The PDK used here is IHP SG13G2 with a modified .lib file: the timing, capacitance and power values were changed, while the .lef, .gds and wire RC files are unchanged. All results below are for the modified .lib, and differ from what the original PDK gives.

## src/rtl/wrr_arb_if.sv

```systemverilog
// Request/grant bundle between requesters and the weighted round-robin arbiter.
// The arbiter connects through the slave modport; the requester side uses master.
interface wrr_arb_if #(
   parameter int N = 4,
   parameter int W = 4
);
   localparam int IW = $clog2(N);

   logic [N-1:0]   req;
   logic [N*W-1:0] weight;
   logic           ack;
   logic [N-1:0]   grant;
   logic           grant_valid;
   logic [IW-1:0]  grant_id;

   modport master (
      output req, weight, ack,
      input  grant, grant_valid, grant_id
   );

   modport slave (
      input  req, weight, ack,
      output grant, grant_valid, grant_id
   );
endinterface

```

## src/rtl/wrr_arb.sv

```systemverilog
// Weighted round-robin arbiter: one owner at a time keeps the grant for up to
// weight[owner] acknowledged transactions, then the grant rotates after ptr.
module wrr_arb #(
   parameter int N = 4,
   parameter int W = 4
) (
   input logic      clk,
   input logic      rst_n,
   wrr_arb_if.slave bus
);
   localparam int IW = $clog2(N);

   typedef enum logic {IDLE = 1'b0, OWN = 1'b1} state_t;

   state_t        state_r;
   state_t        state_s;
   logic [IW-1:0] owner_r;
   logic [IW-1:0] owner_s;
   logic [IW-1:0] ptr_r;
   logic [IW-1:0] ptr_s;
   logic [W-1:0]  credit_r;
   logic [W-1:0]  credit_s;
   logic [N-1:0]  grant_r;
   logic [N-1:0]  grant_s;
   logic [IW-1:0] grant_id_r;
   logic [IW-1:0] grant_id_s;
   logic          grant_valid_r;
   logic          grant_valid_s;
   logic [N-1:0]  others_s;
   logic          own_req_s;
   logic [IW:0]   pick_s;

   // First set bit of cand after position from, wrapping; MSB flags a hit.
   // Scanning from the far end lets the nearest candidate win without a break.
   function automatic logic [IW:0] pick_next(input logic [N-1:0] cand,
                                             input logic [IW-1:0] from);
      logic [IW:0] res;
      int          idx;
      res = {(IW+1){1'b0}};
      for (int k = N; k >= 1; k--) begin
         idx = (int'(from) + k) % N;
         if (cand[idx]) begin
            res = {1'b1, IW'(idx)};
         end else begin
            res = res;
         end
      end
      return res;
   endfunction

   // Weight of requester id as a starting credit; a zero weight still earns one transaction.
   function automatic logic [W-1:0] load_credit(input logic [N*W-1:0] wv,
                                                input logic [IW-1:0] id);
      logic [W-1:0] w;
      w = wv[int'(id)*W +: W];
      if (w == {W{1'b0}}) begin
         return W'(1'b1);
      end else begin
         return w;
      end
   endfunction

   function automatic logic [N-1:0] to_onehot(input logic [IW-1:0] id);
      logic [N-1:0] v;
      v = {N{1'b0}};
      v[id] = 1'b1;
      return v;
   endfunction

   // Next-state logic: ownership hand-off, credit accounting and pointer update.
   always_comb begin
      state_s   = state_r;
      owner_s   = owner_r;
      credit_s  = credit_r;
      ptr_s     = ptr_r;
      own_req_s = bus.req[owner_r];
      others_s  = bus.req & ~to_onehot(owner_r);
      pick_s    = {(IW+1){1'b0}};
      case (state_r)
         IDLE: begin
            pick_s = pick_next(bus.req, ptr_r);
            if (pick_s[IW]) begin
               state_s  = OWN;
               owner_s  = pick_s[IW-1:0];
               credit_s = load_credit(bus.weight, pick_s[IW-1:0]);
            end else begin
               state_s = IDLE;
            end
         end
         OWN: begin
            if (bus.ack && own_req_s && (credit_r > W'(1'b1))) begin
               credit_s = credit_r - W'(1'b1);
            end else if (bus.ack || !own_req_s) begin
               // Release: rotate to the next other requester, else re-grant or go idle.
               ptr_s  = owner_r;
               pick_s = pick_next(others_s, owner_r);
               if (pick_s[IW]) begin
                  owner_s  = pick_s[IW-1:0];
                  credit_s = load_credit(bus.weight, pick_s[IW-1:0]);
               end else if (own_req_s) begin
                  credit_s = load_credit(bus.weight, owner_r);
               end else begin
                  state_s  = IDLE;
                  credit_s = {W{1'b0}};
               end
            end else begin
               credit_s = credit_r;
            end
         end
         default: begin
            state_s = IDLE;
         end
      endcase
   end

   // Grant outputs derived from the upcoming state so they can be registered.
   always_comb begin
      grant_s       = {N{1'b0}};
      grant_id_s    = {IW{1'b0}};
      grant_valid_s = 1'b0;
      if (state_s == OWN) begin
         grant_s       = to_onehot(owner_s);
         grant_id_s    = owner_s;
         grant_valid_s = 1'b1;
      end else begin
         grant_s       = {N{1'b0}};
         grant_id_s    = {IW{1'b0}};
         grant_valid_s = 1'b0;
      end
   end

   // State and output registers; reset leaves ptr at N-1 so requester 0 goes first.
   always_ff @(posedge clk or negedge rst_n) begin
      if (!rst_n) begin
         state_r       <= IDLE;
         owner_r       <= {IW{1'b0}};
         ptr_r         <= IW'(N-1);
         credit_r      <= {W{1'b0}};
         grant_r       <= {N{1'b0}};
         grant_id_r    <= {IW{1'b0}};
         grant_valid_r <= 1'b0;
      end else begin
         state_r       <= state_s;
         owner_r       <= owner_s;
         ptr_r         <= ptr_s;
         credit_r      <= credit_s;
         grant_r       <= grant_s;
         grant_id_r    <= grant_id_s;
         grant_valid_r <= grant_valid_s;
      end
   end

   assign bus.grant       = grant_r;
   assign bus.grant_id    = grant_id_r;
   assign bus.grant_valid = grant_valid_r;
endmodule

```

## src/flat_wrapper.sv

```systemverilog
// flat-port wrapper written by rule: the top's interface ports become plain ports
module wrr_arb_flat 
#(
   parameter int N = 4,
   parameter int W = 4
)
  (clk, rst_n, bus_req, bus_weight, bus_ack, bus_grant, bus_grant_valid, bus_grant_id);
  wrr_arb_if #(.N(N), .W(W)) bus_i ();
  input logic clk;
  input logic rst_n;
  input wire logic [$bits(bus_i.req)-1:0] bus_req;
  input wire logic [$bits(bus_i.weight)-1:0] bus_weight;
  input wire logic [$bits(bus_i.ack)-1:0] bus_ack;
  output wire logic [$bits(bus_i.grant)-1:0] bus_grant;
  output wire logic [$bits(bus_i.grant_valid)-1:0] bus_grant_valid;
  output wire logic [$bits(bus_i.grant_id)-1:0] bus_grant_id;
  assign bus_i.req = bus_req;
  assign bus_i.weight = bus_weight;
  assign bus_i.ack = bus_ack;
  assign bus_grant = bus_i.grant;
  assign bus_grant_valid = bus_i.grant_valid;
  assign bus_grant_id = bus_i.grant_id;
  wrr_arb #(.N(N), .W(W)) u_core (.clk(clk), .rst_n(rst_n), .bus(bus_i));
endmodule
```

## config.mk

```make
export PLATFORM = ihp-sg13g2
export DESIGN_NAME = wrr_arb_flat
export DESIGN_NICKNAME = d
export VERILOG_FILES = /design/src/rtl/wrr_arb_if.sv /design/src/rtl/wrr_arb.sv /design/src/flat_wrapper.sv
export SDC_FILE = /design/constraint.sdc
export NUM_CORES = 1
export LEC_CHECK = 0
export BUFFER_PORTS_ARGS = -buffer_cell sg13g2_buf_2
export CAP_MARGIN = 40
export CORE_MARGIN = 24
export CORE_UTILIZATION = 40
export CTS_CLUSTER_DIAMETER = 40
export DETAILED_ROUTE_END_ITERATION = 10
export LIB_FILES = /design/modified/sg13g2_stdcell_typ_1p20V_25C.lib
export SYNTH_ARGS = -nofsm -noshare
export SYNTH_HDL_FRONTEND = slang
export SYNTH_SLANG_ARGS = --single-unit
export TNS_END_PERCENT = 30
```

## constraint.sdc

```tcl
create_clock -name clk -period 3.1 [get_ports clk]
set_clock_uncertainty 0.05 [all_clocks]
set_input_delay 0.62 -clock clk [delete_from_list [all_inputs] [get_ports clk]]
set_output_delay 0.62 -clock clk [all_outputs]
set_load 0.02 [all_outputs]
```

## ihp-sg13g2_excerpts/config.mk

```make
# Some lines of ihp-sg13g2/config.mk
# The design's config.mk overrides what is set with ?=.
export DONT_USE_CELLS += \
sg13g2_lgcp_1 \
sg13g2_sighold \
sg13g2_slgcp_1 \
sg13g2_dfrbp_2
export IO_PLACER_V ?= Metal2
export IO_PLACER_H ?= Metal3
export CORE_MARGIN ?= 17.5
export PLACE_DENSITY ?= 0.65
export MIN_ROUTING_LAYER    ?= Metal2
export MAX_ROUTING_LAYER    ?= Metal5
```

## ihp-sg13g2_excerpts/tech.lef

```lef
# Some lines of ihp-sg13g2/lef/sg13g2_tech.lef
LAYER Metal1
  TYPE ROUTING ;
  DIRECTION HORIZONTAL ;
  PITCH 0.42 ;
  WIDTH 0.16 ;
END Metal1
LAYER Metal2
  TYPE ROUTING ;
  DIRECTION VERTICAL ;
  PITCH 0.48 ;
  WIDTH 0.20 ;
END Metal2
LAYER Metal3
  TYPE ROUTING ;
  DIRECTION HORIZONTAL ;
  PITCH 0.42 ;
  WIDTH 0.20 ;
END Metal3
LAYER Metal4
  TYPE ROUTING ;
  DIRECTION VERTICAL ;
  PITCH 0.48 ;
  WIDTH 0.20 ;
END Metal4
LAYER Metal5
  TYPE ROUTING ;
  DIRECTION HORIZONTAL ;
  PITCH 0.42 ;
  WIDTH 0.20 ;
END Metal5
# Some lines of ihp-sg13g2/lef/sg13g2_stdcell.lef
SITE CoreSite
  CLASS CORE ;
  SIZE 0.48 BY 3.78 ;
END CoreSite
```

## ihp-sg13g2_excerpts/setRC.tcl

```tcl
# Some lines of ihp-sg13g2/setRC.tcl
# kohm/um and pF/um, for estimates until the routed wires are extracted.
set_layer_rc -layer Metal2 -resistance 2.53519E-03 -capacitance 1.69121E-04
set_layer_rc -layer Metal3 -resistance 1.54329E-03 -capacitance 1.82832E-04
set_layer_rc -layer Metal4 -resistance 6.31424E-04 -capacitance 1.66454E-04
set_layer_rc -layer Metal5 -resistance 6.84051E-04 -capacitance 8.57431E-05
set_wire_rc -signal -resistance 2.07259E-03 -capacitance 1.73072E-04
set_wire_rc -clock -resistance 2.48603E-03 -capacitance 1.44812E-04
```

## ihp-sg13g2_excerpts/modified/cells.lib

```liberty
/* Modified .lib (not the original IHP SG13G2 values) */
/* Excerpt of the modified library that the flow read. Cells: for some kinds of gate, the type with
   the most total area after synthesis of run 1. Some cells of the worst setup path after synthesis
   of run 1 are included. Delay tables are given for some arcs of that path, cut to the rows and
   columns near its slews and loads. Of an arc's conditions, only those that set its delay on the
   path are kept. The other tables are samples, cut to their first index points. Everything else is
   left out. */
/* /design/modified/sg13g2_stdcell_typ_1p20V_25C.lib (modified) */
library (sg13g2_stdcell_typ_1p20V_25C) {
  delay_model : table_lookup;
  capacitive_load_unit (1,pf);
  leakage_power_unit : "1pW";
  time_unit : "1ns";
  voltage_unit : "1V";
  nom_voltage : 1.2;
  power_lut_template (POWER_7x7ds1) {
    variable_1 : input_transition_time;
    variable_2 : total_output_net_capacitance;
  }
  lu_table_template (TIMING_DELAY_7x7ds1) {
    variable_1 : input_net_transition;
    variable_2 : total_output_net_capacitance;
  }
  power_lut_template (passive_POWER_7x1ds1) {
    variable_1 : input_transition_time;
  }
  cell (sg13g2_a22oi_1) {
    area : 10.8486;
    cell_leakage_power : 179.136;
    pin (Y) {
      direction : "output";
      function : "!((A1*A2)+(B1*B2))";
      timing () {
        related_pin : "B2";
        timing_sense : negative_unate;
        timing_type : combinational;
        when : "(A1 * !A2)";
        cell_rise (TIMING_DELAY_7x7ds1) {
          index_1 ("0.0186, 0.0966, 0.174");
          index_2 ("0.001, 0.0234, 0.039");
          values ( \
            "0.0439891, 0.163163, 0.244204", \
            "0.0690465, 0.194988, 0.276343", \
            "0.0849601, 0.225332, 0.307504" \
          );
        }
      }
    }
    pin (A1) {
      direction : "input";
      capacitance : 0.00270014;
      rise_capacitance : 0.0026801;
      fall_capacitance : 0.00272019;
    }
    pin (A2) {
      direction : "input";
      capacitance : 0.00269325;
      rise_capacitance : 0.00273794;
      fall_capacitance : 0.00264857;
    }
    pin (B1) {
      direction : "input";
      capacitance : 0.00264295;
      rise_capacitance : 0.00276229;
      fall_capacitance : 0.00252361;
    }
    pin (B2) {
      direction : "input";
      capacitance : 0.00262339;
      rise_capacitance : 0.00267855;
      fall_capacitance : 0.00256824;
    }
  }
  cell (sg13g2_and2_1) {
    area : 9.072;
    cell_leakage_power : 161.004;
    pin (X) {
      direction : "output";
      function : "(A*B)";
      timing () {
        related_pin : "A";
        timing_sense : positive_unate;
        timing_type : combinational;
        cell_rise (TIMING_DELAY_7x7ds1) {
          index_1 ("0.0186, 0.0966");
          index_2 ("0.001, 0.0234");
          values ( \
            "0.0828719, 0.168853", \
            "0.123109, 0.210306" \
          );
        }
      }
    }
    pin (A) {
      direction : "input";
      capacitance : 0.00254256;
      rise_capacitance : 0.00254437;
      fall_capacitance : 0.00254074;
    }
    pin (B) {
      direction : "input";
      capacitance : 0.00253612;
      rise_capacitance : 0.0025895;
      fall_capacitance : 0.00248274;
    }
  }
  cell (sg13g2_buf_4) {
    area : 14.5152;
    pin (X) {
      direction : "output";
      function : "A";
      timing () {
        related_pin : "A";
        timing_sense : positive_unate;
        timing_type : combinational;
        cell_rise (TIMING_DELAY_7x7ds1) {
          index_1 ("0.0186, 0.0966");
          index_2 ("0.001, 0.0936, 0.156");
          values ( \
            "0.094956, 0.196272, 0.255262", \
            "0.150833, 0.253734, 0.312417" \
          );
        }
      }
    }
    pin (A) {
      direction : "input";
      capacitance : 0.00273959;
      rise_capacitance : 0.00285581;
      fall_capacitance : 0.00262338;
    }
  }
  cell (sg13g2_buf_8) {
    area : 23.5872;
    cell_leakage_power : 1329.96;
    pin (X) {
      direction : "output";
      function : "A";
    }
    pin (A) {
      direction : "input";
      capacitance : 0.00633868;
      rise_capacitance : 0.00644455;
      fall_capacitance : 0.00623281;
    }
  }
  cell (sg13g2_dfrbpq_1) {
    area : 48.9888;
    cell_leakage_power : 765.774;
    pin (Q) {
      direction : "output";
      function : "IQ";
      timing () {
        related_pin : "CLK";
        timing_sense : non_unate;
        timing_type : rising_edge;
        cell_rise (TIMING_DELAY_7x7ds1) {
          index_1 ("0.0186, 0.0966");
          index_2 ("0.001, 0.0234");
          values ( \
            "0.204769, 0.290238", \
            "0.253987, 0.34021" \
          );
        }
      }
    }
    pin (CLK) {
      direction : "input";
      capacitance : 0.00221574;
      rise_capacitance : 0.00237548;
      fall_capacitance : 0.00202938;
      internal_power () {
        rise_power (passive_POWER_7x1ds1) {
          index_1 ("0.0186, 0.0966, 0.174");
          values ( \
            "0.00905838, 0.00874161, 0.00876326" \
          );
        }
      }
    }
    pin (D) {
      direction : "input";
      capacitance : 0.0011357;
      rise_capacitance : 0.00112762;
      fall_capacitance : 0.00114378;
    }
    pin (RESET_B) {
      direction : "input";
      capacitance : 0.00406933;
      rise_capacitance : 0.00407727;
      fall_capacitance : 0.0040627;
    }
    ff (IQ,IQN) {
      clear : "RESET_B'";
      clocked_on : "CLK";
      next_state : "D";
    }
  }
  cell (sg13g2_inv_1) {
    area : 5.4432;
    cell_leakage_power : 131.677;
    pin (Y) {
      direction : "output";
      function : "!(A)";
      timing () {
        related_pin : "A";
        timing_sense : negative_unate;
        timing_type : combinational;
        cell_rise (TIMING_DELAY_7x7ds1) {
          index_1 ("0.0186, 0.0966, 0.174");
          index_2 ("0.001, 0.0234");
          values ( \
            "0.0187139, 0.0772562", \
            "0.0362484, 0.115915", \
            "0.045008, 0.146537" \
          );
        }
      }
    }
    pin (A) {
      direction : "input";
      capacitance : 0.00206456;
      rise_capacitance : 0.00210182;
      fall_capacitance : 0.00202731;
    }
  }
  cell (sg13g2_mux4_1) {
    area : 38.1024;
    cell_leakage_power : 743.96;
    pin (X) {
      direction : "output";
      function : "(A0*(!S0*!S1))+(A1*(S0*!S1))+(A2*(!S0*S1))+(A3*(S0*S1))";
      timing () {
        related_pin : "S0";
        timing_sense : negative_unate;
        timing_type : combinational;
        when : "(A2 * !A3 * S1)";
        cell_fall (TIMING_DELAY_7x7ds1) {
          index_1 ("0.0186, 0.0966");
          index_2 ("0.001, 0.0234, 0.039");
          values ( \
            "0.226009, 0.319904, 0.366566", \
            "0.271936, 0.365668, 0.412455" \
          );
        }
      }
      internal_power () {
        related_pin : "S1";
        rise_power (POWER_7x7ds1) {
          index_1 ("0.0186, 0.0966, 0.174");
          index_2 ("0.001, 0.0234, 0.039");
          values ( \
            "0.00788266, 0.00819981, 0.00824825", \
            "0.00819366, 0.00857781, 0.00860303", \
            "0.00848193, 0.00877248, 0.0088488" \
          );
        }
      }
    }
    pin (A0) {
      direction : "input";
      capacitance : 0.00189203;
      rise_capacitance : 0.0019216;
      fall_capacitance : 0.00186247;
    }
    pin (A1) {
      direction : "input";
      capacitance : 0.00187662;
      rise_capacitance : 0.00190437;
      fall_capacitance : 0.00184888;
    }
    pin (A2) {
      direction : "input";
      capacitance : 0.00189111;
      rise_capacitance : 0.0019195;
      fall_capacitance : 0.00186272;
    }
    pin (A3) {
      direction : "input";
      capacitance : 0.00193311;
      rise_capacitance : 0.00196071;
      fall_capacitance : 0.00190551;
    }
    pin (S0) {
      direction : "input";
      capacitance : 0.00560917;
      rise_capacitance : 0.00668485;
      fall_capacitance : 0.00453349;
    }
    pin (S1) {
      direction : "input";
      capacitance : 0.00341227;
      rise_capacitance : 0.00344984;
      fall_capacitance : 0.0033747;
    }
  }
  cell (sg13g2_nand2_1) {
    area : 7.2576;
    cell_leakage_power : 80.4331;
    pin (Y) {
      direction : "output";
      function : "!(A*B)";
    }
    pin (A) {
      direction : "input";
      capacitance : 0.00216445;
      rise_capacitance : 0.00219573;
      fall_capacitance : 0.00213317;
    }
    pin (B) {
      direction : "input";
      capacitance : 0.00223359;
      rise_capacitance : 0.00232202;
      fall_capacitance : 0.00214515;
    }
  }
  cell (sg13g2_nand3_1) {
    area : 9.072;
    pin (Y) {
      direction : "output";
      function : "!(A*B*C)";
      timing () {
        related_pin : "A";
        timing_sense : negative_unate;
        timing_type : combinational;
        cell_fall (TIMING_DELAY_7x7ds1) {
          index_1 ("0.0186, 0.0966");
          index_2 ("0.001, 0.0234");
          values ( \
            "0.0496404, 0.203675", \
            "0.0784453, 0.245302" \
          );
        }
      }
    }
    pin (A) {
      direction : "input";
      capacitance : 0.00215983;
      rise_capacitance : 0.0021868;
      fall_capacitance : 0.00213285;
    }
    pin (B) {
      direction : "input";
      capacitance : 0.00225712;
      rise_capacitance : 0.00233618;
      fall_capacitance : 0.00217805;
    }
    pin (C) {
      direction : "input";
      capacitance : 0.00223438;
      rise_capacitance : 0.00232519;
      fall_capacitance : 0.00214357;
    }
  }
  cell (sg13g2_nor2_1) {
    area : 7.2576;
    cell_leakage_power : 165.847;
    pin (Y) {
      direction : "output";
      function : "!(A+B)";
      timing () {
        related_pin : "A";
        timing_sense : negative_unate;
        timing_type : combinational;
        cell_rise (TIMING_DELAY_7x7ds1) {
          index_1 ("0.0186, 0.0966");
          index_2 ("0.001, 0.0234, 0.039");
          values ( \
            "0.0503375, 0.2075, 0.315235", \
            "0.0787327, 0.244848, 0.352945" \
          );
        }
      }
    }
    pin (A) {
      direction : "input";
      capacitance : 0.00261498;
      rise_capacitance : 0.00259047;
      fall_capacitance : 0.00263949;
    }
    pin (B) {
      direction : "input";
      capacitance : 0.00251039;
      rise_capacitance : 0.00257378;
      fall_capacitance : 0.00244699;
    }
  }
  cell (sg13g2_o21ai_1) {
    area : 9.072;
    cell_leakage_power : 208.956;
    pin (Y) {
      direction : "output";
      function : "!((A1+A2)*B1)";
      timing () {
        related_pin : "A2";
        timing_sense : negative_unate;
        timing_type : combinational;
        cell_rise (TIMING_DELAY_7x7ds1) {
          index_1 ("0.0186, 0.0966");
          index_2 ("0.001, 0.0234, 0.039");
          values ( \
            "0.0549748, 0.203382, 0.304312", \
            "0.0826236, 0.236872, 0.338133" \
          );
        }
      }
      internal_power () {
        related_pin : "B1";
        rise_power (POWER_7x7ds1) {
          index_1 ("0.0186, 0.0966");
          index_2 ("0.001, 0.0234, 0.039");
          values ( \
            "0.001519, 0.00197964, 0.0019728", \
            "0.00138144, 0.00176794, 0.00180289" \
          );
        }
      }
    }
    pin (A1) {
      direction : "input";
      capacitance : 0.00236009;
      rise_capacitance : 0.00242493;
      fall_capacitance : 0.00229524;
    }
    pin (A2) {
      direction : "input";
      capacitance : 0.00233842;
      rise_capacitance : 0.00246928;
      fall_capacitance : 0.00220756;
    }
    pin (B1) {
      direction : "input";
      capacitance : 0.00224674;
      rise_capacitance : 0.00230973;
      fall_capacitance : 0.00218375;
    }
  }
  cell (sg13g2_or3_1) {
    area : 12.7008;
    cell_leakage_power : 229.215;
    pin (X) {
      direction : "output";
      function : "(A+B+C)";
      timing () {
        related_pin : "A";
        timing_sense : positive_unate;
        timing_type : combinational;
        cell_fall (TIMING_DELAY_7x7ds1) {
          index_1 ("0.0186, 0.0966");
          index_2 ("0.001, 0.0234");
          values ( \
            "0.160888, 0.25157", \
            "0.193567, 0.284437" \
          );
        }
      }
    }
    pin (A) {
      direction : "input";
      capacitance : 0.0022051;
      rise_capacitance : 0.00221409;
      fall_capacitance : 0.00219611;
    }
    pin (B) {
      direction : "input";
      capacitance : 0.00214849;
      rise_capacitance : 0.00217972;
      fall_capacitance : 0.00211725;
    }
    pin (C) {
      direction : "input";
      capacitance : 0.00204262;
      rise_capacitance : 0.00212448;
      fall_capacitance : 0.00196076;
    }
  }
  cell (sg13g2_xor2_1) {
    area : 14.5152;
    cell_leakage_power : 227.325;
    pin (X) {
      direction : "output";
      function : "(A^B)";
      timing () {
        related_pin : "A";
        timing_sense : non_unate;
        timing_type : combinational;
        cell_rise (TIMING_DELAY_7x7ds1) {
          index_1 ("0.0186, 0.0966");
          index_2 ("0.001, 0.0234, 0.039");
          values ( \
            "0.0745823, 0.242147, 0.356912", \
            "0.110921, 0.284184, 0.399322" \
          );
        }
      }
    }
    pin (A) {
      direction : "input";
      capacitance : 0.00448131;
      rise_capacitance : 0.00453465;
      fall_capacitance : 0.00442797;
    }
    pin (B) {
      direction : "input";
      capacitance : 0.00400578;
      rise_capacitance : 0.00406908;
      fall_capacitance : 0.00394247;
    }
  }
}
```

(results with the modified .lib)
## Cells and area after synthesis of run 1, for the excerpt's cell types

Instances and area:

| cell | count | area of all instances (sq um) |
|---|---|---|
| dfrbpq_1 | 15 | 734.8 |
| mux4_1 | 11 | 419.1 |
| o21ai_1 | 20 | 181.4 |
| nor2_1 | 16 | 116.1 |
| buf_8 | 4 | 94.3 |
| nand2_1 | 12 | 87.1 |
| a22oi_1 | 7 | 75.9 |
| buf_4 | 4 | 58.1 |
| or3_1 | 4 | 50.8 |
| and2_1 | 5 | 45.4 |
| nand3_1 | 5 | 45.4 |
| inv_1 | 8 | 43.5 |
| xor2_1 | 1 | 14.5 |
| other types (20) | 62 | 749.3 |
| all cells | 174 | 2715.9 |

## Slew, load and delay along the worst setup path after synthesis of run 1

OpenSTA, ideal clock, no wires.

| start of the path | value |
|---|---|
| path type | input to register |
| input arrival | 0.6200 ns |

Arcs:

| cell | pins | edge in and out | input transition (ns) | output load (pF) | cell delay (ns) |
|---|---|---|---|---|---|
| buf_8 | A->X | rise->rise | 0.0000 | 0.0212 | 0.0733 |
| or2_1 | B->X | rise->rise | 0.0312 | 0.0095 | 0.1000 |
| nand3_1 | A->Y | rise->fall | 0.0589 | 0.0022 | 0.0732 |
| o21ai_1 | A2->Y | fall->rise | 0.0572 | 0.0029 | 0.0812 |
| buf_4 | A->X | rise->rise | 0.0663 | 0.0222 | 0.1526 |
| mux4_1 | S0->X | rise->fall | 0.0549 | 0.0044 | 0.2616 |
| or3_1 | A->X | fall->fall | 0.0497 | 0.0026 | 0.1803 |
| a22oi_1 | B2->Y | fall->rise | 0.0402 | 0.0024 | 0.0582 |
| a21o_1 | B1->X | rise->rise | 0.0561 | 0.0011 | 0.0627 |

| end of the path | value |
|---|---|
| arrival | 1.6630 ns |
| required time | 2.8985 ns |
| path slack | 1.2356 ns |

(results with the modified .lib)
==> results of run 1 <==
[report_power, final]
| part | switching (mW) | total [mW] | internal [mW] |
|---|---|---|---|
| sequential | 0.0385 | 0.354 | 0.316 |
| clock | 0.0363 | 0.113 | 0.0766 |
| combinational | 0.254 | 0.617 | 0.363 |
[tightest hold or removal path, stage by stage (launching register included)]
cell      delay, ns
dfrbpq_1       0.26
nand2_1        0.05
o21ai_1        0.03
[state kept, by name (all words and copies together), names as in the netlist]
signal and cells:
u_core.bus.grant_valid 1, u_core.ptr_r 2, u_core.credit_r 4, u_core.bus.grant_id 2, u_core.bus.grant 4, u_core.owner_r 2
[synth_stat cells (all sizes together)]
library cell and n:
nor3 5, and2 5, mux4 11, or2 3, nor2 18, buf 13, mux2 9, xor2 1
a21oi 7, a221oi 3, nand3 5, a21o 5, nor2b 6, inv 9, nand4 2, dfrbpq 15
o21ai 20, nor4 2, nand3b 3, and3 1, nand2b 7, a22oi 7, nand2 13, or3 4
[metal layers]
metal / vias to the layer above / part of all wire, % / wire length, um
Metal3: 27 / 48 / 2522
Metal4: 0 / 2.9 / 152
Metal2: 639 / 49 / 2602
Metal5: - / 0 / 0
Metal1: 715 / - / -
[area by class of cell]
| cell class | count | area (um2) | area share (%) |
|---|---|---|---|
| flip-flops and latches | 15 | 734.8 | 25.34 |
| multi-input cells | 137 | 1700 | 58.64 |
| clock buffers | 5 | 72.58 | 2.503 |
| clock inverters | 1 | 5.443 | 0.1877 |
| repair buffers | 39 | 335.7 | 11.58 |
| inverters | 9 | 50.80 | 1.752 |
[stage by stage]
stage	worst slack [ns]	std cells	power, mW
6_report	1.123	206	1.084
5_1_grt	0.9391	206	1.170
4_1_cts	1.118	206	1.088
3_5_place_dp	0.8660	200	0.9708
3_3_place_gp	0.8582	200	0.9721
2_1_floorplan	1.236	174	0.9167
[kinds of logic after synthesis]
logic type	synth area share, %
AND/OR/NAND/NOR	24.85
multiplexers	21.44
buffers and inverters	10.36
AO/OA/AOI/OAI	15.76
flip-flops	27.06
XOR/XNOR	0.5345
[worst max-delay path by stage]
stage                                 start                  end  cells past startpoint
after CTS                 u_core.owner_r[1]   u_core.credit_r[0]                      8
after global routing             bus_req[1]  u_core.bus.grant[3]                      8
after detailed placement         bus_req[1]   u_core.credit_r[0]                      9
after global placement           bus_req[1]   u_core.credit_r[0]                      9
final                            bus_req[1]   u_core.credit_r[0]                      9
after floorplan                  bus_req[0]   u_core.credit_r[0]                      9
==> results.yml, run 1 <==
synthesis:
  synth_nets: 197
  synth_area_leaders: "dfrbpq_1, mux4_1, o21ai_1, mux2_1, nor2_1"
  synth_cell_type_count: 33
  yosysTopAreaCell: "dfrbpq_1"
  syn_inst: 174
  syn-cell-area_um2: 2716
  syn-mean-instance-area_um2: 15.61
  yosysSeqAreaShare_pct: 27.06
  synth_seq_cells: 15
  synth_top_area_share_pct: 27.06
  ys_warn_count: 1
clock_network:
  cts_tree: "built"
  h-tree-depth: 2
  cts.sinks: 15
  cts-resized-gates: 0
  clock_latency_ns: 0.24
  cts_max_path_buffers: 2
  cts-root-buf: "buf_4"
  clk_pin_slew_ns: 0.05
  hold_buffers: 0
  postCtsSetupBuffers: 0
  cts_buffers: 5
setup_path:
  rr_startpoint: "u_core.owner_r[1]"
  critPathKind: "input port to register"
  crit_slowest_cell: "mux4_1"
  cp.arrival_ns: 2.03
  required_ns: 3.15
  startpoint_type: "input port"
  rr_worst_depth: 9
  r2r_end: "u_core.credit_r[0]"
  crit_path_end_kind: "register"
  path_delay_family: "simple AND/OR/NAND/NOR gates"
  path_buf_inv: 2
  cpMostUsedCell: "a21o_1"
  rrSetupSlack_ns: 1.13
  cp_max_fo: 8
  path_cells: "buf_2 -> buf_1 -> nand2b_2 -> a21o_1 -> and3_1 -> mux4_1 -> nand3b_1 -> nand3_1 -> a21o_1"
  max_stage_delay_ns: 0.34
place:
  dpl_cell_area_um2: 2821
  port-buffer-count: 29
  gp_congestion: 0.5259
  dpl.hpwl_mm: 4.217
global_routing:
  grt_pass1_wl_mm: 8.719
  antenna_found_initial: 0
  use_metal4_pct: 0.1066
  grt_pass1_vias: 1450
  gr-usage-all-layers_pct: 4.330
  grt_start_max_net_pins: 9
  use_metal2_pct: 10.45
  grt.busiest_layer: "Metal2"
  grtUsagemetal3_pct: 7.146
  grt_remaining_overflow: 0
finish:
  finalInstanceArea_um2: 2899
  utilization_pct: 44.50
  final_common_cell: "buf_2"
  fillCellCount: 429
  drive_gt1_share_pct: 19.42
  insertedDiodeCount: 0
  final_nets: 230
  mostFrequentLayoutCells: "buf_2, o21ai_1, nor2_1, dfrbpq_1, nand2_1"
  area_growth_pct: 6.747
route:
  via_count: 1381
  firstDrtPassIters: 4
  viasPerCell: 6.704
  ant_nets: 0
  first_iter_violations: 101
  routed_wl_mm: 5.277
  drt-wirelength-per-cell_um: 25.62
  drc_errors: 0
die:
  die_area_um2: 17010
  ios: 30
  initial_utilization_pct: 41.69
  fp.dieW_um: 130.4
  fp-row-count: 21
  core_region_area_um2: 6516
  die_y_um: 130.4
  nWellTaps: 0
outcome:
  status: "finished clean"
sta:
  timing.hold.ws_ns: 0.3299
  period_needed_ns: 1.977
  fin_crit_sh_pct: 63.76
  tns_ns: 0
  drv_fanout: 0
  setup_viol: 0
  worst_pin_slew_ns: 0.3523
  rsz0062_at_grt: "false"
  fmax_ghz: 0.5059
  drv_slew: 0
  finalHoldViolations: 0
  timing.slew.headroom_pct: 85.95
power_and_ir_drop:
  cellPowerDensity_nw_per_um2: 373.8
  leakage_nw: 330.6
  peakVddDrop_mv: 1.384
min_path:
  hold_path_depth: 2
  min_to: "u_core.ptr_r[0]"
  hold_start: "u_core.ptr_r[0]"
  hp-class: "register to register"
run:
  drv_cap: 0
No activity file was read; power rests on OpenSTA's default activity.
==> inputs of run 2 (changes only) <==
--- a/config.mk
+++ b/config.mk
@@ -5,6 +5,7 @@
 export SDC_FILE = /design/constraint.sdc
 export NUM_CORES = 1
 export LEC_CHECK = 0
+export ABC_AREA = 1
 export BUFFER_PORTS_ARGS = -buffer_cell sg13g2_buf_2
 export CAP_MARGIN = 40
 export CORE_MARGIN = 24
==> constraint.sdc (replaced) <==
create_clock -name clk -period 2.1 [get_ports clk]
set_clock_uncertainty 0.05 [all_clocks]
set_input_delay 0.42 -clock clk [delete_from_list [all_inputs] [get_ports clk]]
set_output_delay 0.42 -clock clk [all_outputs]
set_load 0.02 [all_outputs]
(results with the modified .lib)
==> run 2 against run 1 <==
Compared with the run above: worst setup slack got worse by 0.91 ns; via count increased by 19%; first-iteration DRC count decreased by 4.0%; non-clock buffer count decreased by 1; utilization increased by 2.4 points; critical path type is now register to register; flip-flop and latch count unchanged; largest cell class unchanged; sequential share of layout area decreased by 1.4 points; wire length increased by 12%; highest routed layer unchanged.
==> results.yml, run 2 <==
outcome:
  status: "finished clean"
route:
  routed_wl_mm: 5.935
  wl_metal2_mm: 3.286
  via_count: 1644
  route.metal3.wl_mm: 2.550
  first_iter_violations: 97
  firstDrtPassIters: 4
  drt-wirelength-per-cell_um: 20.61
  ant_nets: 0
  drc_errors: 0
  viasPerCell: 5.708
  wl_metal4_um: 98
die:
  fp.dieW_um: 131.0
  die_area_um2: 17170
  fp-row-count: 21
  nWellTaps: 0
  core_region_area_um2: 6554
  ios: 30
  die_y_um: 131.0
  initial_utilization_pct: 42.08
synthesis:
  yosysSeqAreaShare_pct: 26.65
  synth_area_leaders: "dfrbpq_1, nand2_1, o21ai_1, a21oi_1, inv_1"
  synth_flop_cell: "dfrbpq_1"
  synthMostInstantiatedCell: "nand2_1"
  synth_cell_type_count: 26
  syn_inst: 248
  syn-mean-instance-area_um2: 11.12
  yosysTopAreaCell: "dfrbpq_1"
  synth_nets: 271
  synth_seq_cells: 15
  synth_top_area_share_pct: 26.65
  synth_commonest_cells: "nand2_1, inv_1, o21ai_1"
  syn-cell-area_um2: 2758
  ys_warn_count: 1
min_path:
  hold_start: "u_core.credit_r[3]"
  min_to: "u_core.credit_r[3]"
  hold_path_depth: 2
  hp-class: "register to register"
sta:
  timing.slew.headroom_pct: 90.66
  setup_viol: 0
  drv_fanout: 0
  drv_slew: 0
  fin_crit_sh_pct: 89.78
  tns_ns: 0
  period_needed_ns: 1.885
  finalHoldViolations: 0
  fmax_ghz: 0.5304
  worst_pin_slew_ns: 0.2342
  rsz0062_at_grt: "false"
finish:
  area.sequential_um2: 736.6
  final_nets: 312
  area_growth_pct: 11.38
  mostFrequentLayoutCells: "nand2_1, inv_1, buf_2, o21ai_1, a21oi_1"
  insertedDiodeCount: 0
  fillCellCount: 448
  final_common_cell: "nand2_1"
  drive_gt1_share_pct: 21.18
  multi_input_area_um2: 1671
global_routing:
  grt_start_max_net_pins: 9
  grt_pass1_wl_mm: 9.676
  antenna_found_initial: 0
  grt_remaining_overflow: 0
  grt_pass1_vias: 1689
  gr-usage-all-layers_pct: 4.787
clock_network:
  hold_buffers: 0
  clock_latency_ns: 0.24
  clk_pin_slew_ns: 0.04
  postCtsSetupBuffers: 0
  cts.sinks: 15
  cts-root-buf: "buf_4"
  h-tree-depth: 2
  cts_max_path_buffers: 2
  cts_buffers: 5
  cts_tree: "built"
setup_path:
  rrSetupSlack_ns: 0.21
  required_ns: 2.14
  rr_worst_depth: 15
  critPathKind: "register to register"
  rr_startpoint: "u_core.owner_r[0]"
  r2r_end: "u_core.credit_r[0]"
  cp_max_fo: 7
  startpoint_type: "register"
  cp.arrival_ns: 1.92
  crit_path_end_kind: "register"
run:
  drv_cap: 0
place:
  gp_congestion: 0.4871
  port-buffer-count: 29
  dpl.hpwl_mm: 4.951
## run 2: cell count changes in the layout (fill, tap and decap cells not counted), moves of 5 or more
cell	before	now
nand2_1	12	54
nand2_2	1	6
inv_1	9	43
and2_1	5	0
mux4_1	11	0
nand3_1	5	12
a21oi_1	7	25
mux2_1	9	0
o21ai_1	20	32
buf_1	10	5
## run 2: worst max-delay path by stage
| stage | startpoint | endpoint |
|---|---|---|
| floorplan | bus_req[2] | u_core.credit_r[0] |
| global placement | bus_req[2] | u_core.credit_r[0] |
| detailed placement | bus_req[2] | u_core.credit_r[0] |
| CTS | u_core.owner_r[0] | u_core.credit_r[0] |
| global route | u_core.owner_r[0] | u_core.credit_r[0] |
| finish | u_core.owner_r[0] | u_core.credit_r[0] |
## run 2: worst max-delay path, stage by stage, from the launching register on
cell,delay (ns)
dfrbpq_1,0.32
buf_2,0.19
nand2_1,0.06
o21ai_1,0.08
nand2_1,0.09
nor2_1,0.10
nor2_1,0.08
a21oi_2,0.12
buf_2,0.19
a21oi_1,0.07
o21ai_1,0.04
nand2_1,0.08
nand3_1,0.05
a21oi_1,0.06
o21ai_1,0.08
a21oi_1,0.06
## run 2: timing repair
item / 4_1_cts / 5_1_grt
endpoints found under the setup margin: 0 / 2
resized for setup: 0 / 5
endpoints found under the hold margin: 0 / 0
## run 2: final cells by class
type                    instances  area share (%)
clock buffers                   5           2.363
inverters                      45           8.151
flip-flops and latches         15           23.98
multi-input cells             184           54.40
clock inverters                 1          0.1772
repair buffers                 38           10.93
## run 2: per-layer routing
metal | track usage (%) | vias up | part of all wire [%]
Metal1 | - | 903 | -
Metal2 | 12.21 | 722 | 55
Metal3 | 7.386 | 19 | 43
Metal4 | 0.1327 | 0 | 1.7
Metal5 | 0 | - | 0
## run 2: through the flow
step	instances	util (%)	hold WS, ns	cell area, um2	worst slack (ns)
floorplan	248	-	0.2803	2758	0.4955
global placement	282	45.49	0.3014	2981	0.05334
detailed placement	282	45.49	0.3032	2981	0.04628
CTS	288	46.68	0.3219	3059	0.1790
global route	288	46.87	0.3563	3072	0.009115
finish	288	46.87	0.3278	3072	0.2146
## run 2: kinds of logic (layout without fill, tap and decap cells)
| family | Yosys count | after routing | synth area share [%] |
|---|---|---|---|
| xor+xnor | 1 | 1 | 0.5264 |
| compound gates | 76 | 76 | 27.30 |
| simple gates | 107 | 107 | 32.57 |
| flops | 15 | 15 | 26.65 |
| buf+inv | 49 | 89 | 12.96 |
Power of run 2 is not shown: default switching activity piles up to over one toggle a cycle in this logic, so the estimate is an artifact.
==> inputs of run 3 (changes only) <==
==> constraint.sdc (replaced) <==
create_clock -name clk -period 2.13 [get_ports clk]
set_clock_uncertainty 0.05 [all_clocks]
set_input_delay 0.426 -clock clk [delete_from_list [all_inputs] [get_ports clk]]
set_output_delay 0.426 -clock clk [all_outputs]
set_load 0.02 [all_outputs]
(results with the modified .lib)
==> run 3 against run 2 <==
Compared with the run above: maximum frequency fell by 1.4%; worst setup slack improved by 0.0035 ns; first-iteration DRC count fell by 9.3%; register-to-register slack barely moved; utilization fell by 0.19 points.
==> results.yml, run 3 (same netlist as run 2, synthesis figures left out) <==
outcome:
  status: "finished clean"
setup_path:
  r2r_end: "u_core.credit_r[3]"
  rr_worst_depth: 13
  required_ns: 2.16
  crit_path_end_kind: "register"
  rrSetupSlack_ns: 0.22
  startpoint_type: "register"
  cp_max_fo: 7
  cpMostUsedCell: "nand2_1"
  max_stage_delay_ns: 0.34
  critPathKind: "register to register"
  cp.arrival_ns: 1.94
  rr_startpoint: "u_core.owner_r[1]"
  crit_slowest_cell: "dfrbpq_1"
  path_cells: "nor2_2 -> nand2_1 -> nand3_1 -> nor2b_1 -> nand2_1 -> a21oi_2 -> buf_1 -> a21oi_1 -> o21ai_1 -> nand2_1 -> o21ai_1 -> nand3_1 -> a22oi_1"
sta:
  fmax_ghz: 0.5230
  timing.slew.headroom_pct: 90.97
  tns_ns: 0
  rsz0062_at_grt: "false"
  drv_fanout: 0
  period_needed_ns: 1.912
  fin_crit_sh_pct: 89.76
  worst_pin_slew_ns: 0.2264
  finalHoldViolations: 0
  drv_slew: 0
  setup_viol: 0
clock_network:
  cts-root-buf: "buf_4"
  cts_buffers: 5
  clock_latency_ns: 0.24
  clk_pin_slew_ns: 0.05
  cts_tree: "built"
  hold_buffers: 0
  cts_max_path_buffers: 2
  h-tree-depth: 2
  postCtsSetupBuffers: 0
  cts.sinks: 15
min_path:
  hp-class: "register to register"
  hold_path_depth: 2
  hold_start: "u_core.credit_r[3]"
  min_to: "u_core.credit_r[3]"
die:
  nWellTaps: 0
  ios: 30
  core_region_area_um2: 6554
  die_y_um: 131.0
  fp-row-count: 21
  fp.dieW_um: 131.0
  die_area_um2: 17170
  initial_utilization_pct: 42.08
route:
  wl_metal4_um: 188
  ant_nets: 0
  via_count: 1656
  route.metal3.wl_mm: 2.558
  viasPerCell: 5.750
  firstDrtPassIters: 4
  drc_errors: 0
  routed_wl_mm: 5.900
  drt-wirelength-per-cell_um: 20.49
  wl_metal2_mm: 3.153
  first_iter_violations: 88
finish:
  fillCellCount: 440
  final_nets: 312
  mostFrequentLayoutCells: "nand2_1, inv_1, o21ai_1, buf_2, a21oi_1"
  drive_gt1_share_pct: 19.44
  insertedDiodeCount: 0
  final_common_cell: "nand2_1"
  area_growth_pct: 10.92
global_routing:
  grt_start_max_net_pins: 9
  gr-usage-all-layers_pct: 4.706
  antenna_found_initial: 0
  grt_remaining_overflow: 0
  grt_pass1_wl_mm: 9.496
  grt_pass1_vias: 1667
place:
  gp_congestion: 0.4854
  dpl.hpwl_mm: 4.912
  port-buffer-count: 29
run:
  drv_cap: 0
-- run 3: cell types whose count changed in the layout (fill, tap and decap cells not counted) --
cell / before / now
dfrbpq_1: 14 / 15
buf_2: 33 / 30
buf_1: 5 / 8
a21oi_1: 25 / 26
a21oi_2: 4 / 3
dfrbpq_2: 1 / 0
-- run 3: per-layer routing --
metal / GRT usage (%) / share of wire (%) / vias up
Metal3: 7.040 / 43 / 30
Metal4: 0.1327 / 3.2 / 0
Metal2: 12.29 / 53 / 724
Metal5: 0 / 0 / -
Metal1: - / - / 902
-- run 3: through the flow --
stage                     std cells  util [%]  hold slack [ns]  cell area (um2)  setup slack [ns]
after floorplan                 248         -           0.2803             2758            0.5195
after detailed placement        282     45.46           0.3056             2979            0.1327
after CTS                       288     46.65           0.3243             3057            0.2113
final                           288     46.68           0.3195             3059            0.2181
after global placement          282     45.46           0.2991             2979            0.1346
after global routing            288     46.68           0.3453             3059           0.02007
-- run 3: how the worst max path moves through the flow --
stage / startpoint / to / slack (ns) / cells past startpoint
CTS: u_core.owner_r[0] / u_core.credit_r[3] / 0.21 / 16
detailed placement: bus_req[2] / u_core.credit_r[0] / 0.13 / 15
global placement: bus_req[2] / u_core.credit_r[0] / 0.13 / 15
floorplan: bus_req[2] / u_core.credit_r[0] / 0.52 / 14
global route: u_core.owner_r[1] / u_core.credit_r[3] / 0.02 / 13
finish: u_core.owner_r[1] / u_core.credit_r[3] / 0.22 / 13
-- run 3: critical path: cells and delay by family (launching register included) --
family          cells  cell delay (ns)
buf+inv             1             0.22
flops               1             0.34
simple gates        7             0.72
compound gates      5             0.42
-- run 3: repair_timing --
action,CTS,global route
gates resized for setup,0,1
hold endpoints to repair,0,0
setup endpoints to repair,0,2
-- run 3: area by class of cell --
cell class                 instances  area, um2  share of cell area (%)
clock inverter                     1      5.443                  0.1779
timing repair buffer              38      330.2                   10.79
sequential                        15      734.8                   24.02
inverter                          45      250.4                   8.185
multi-input combinational        184       1666                   54.45
clock buffer                       5      72.58                   2.372
Power of run 3 is left out for the same reason.
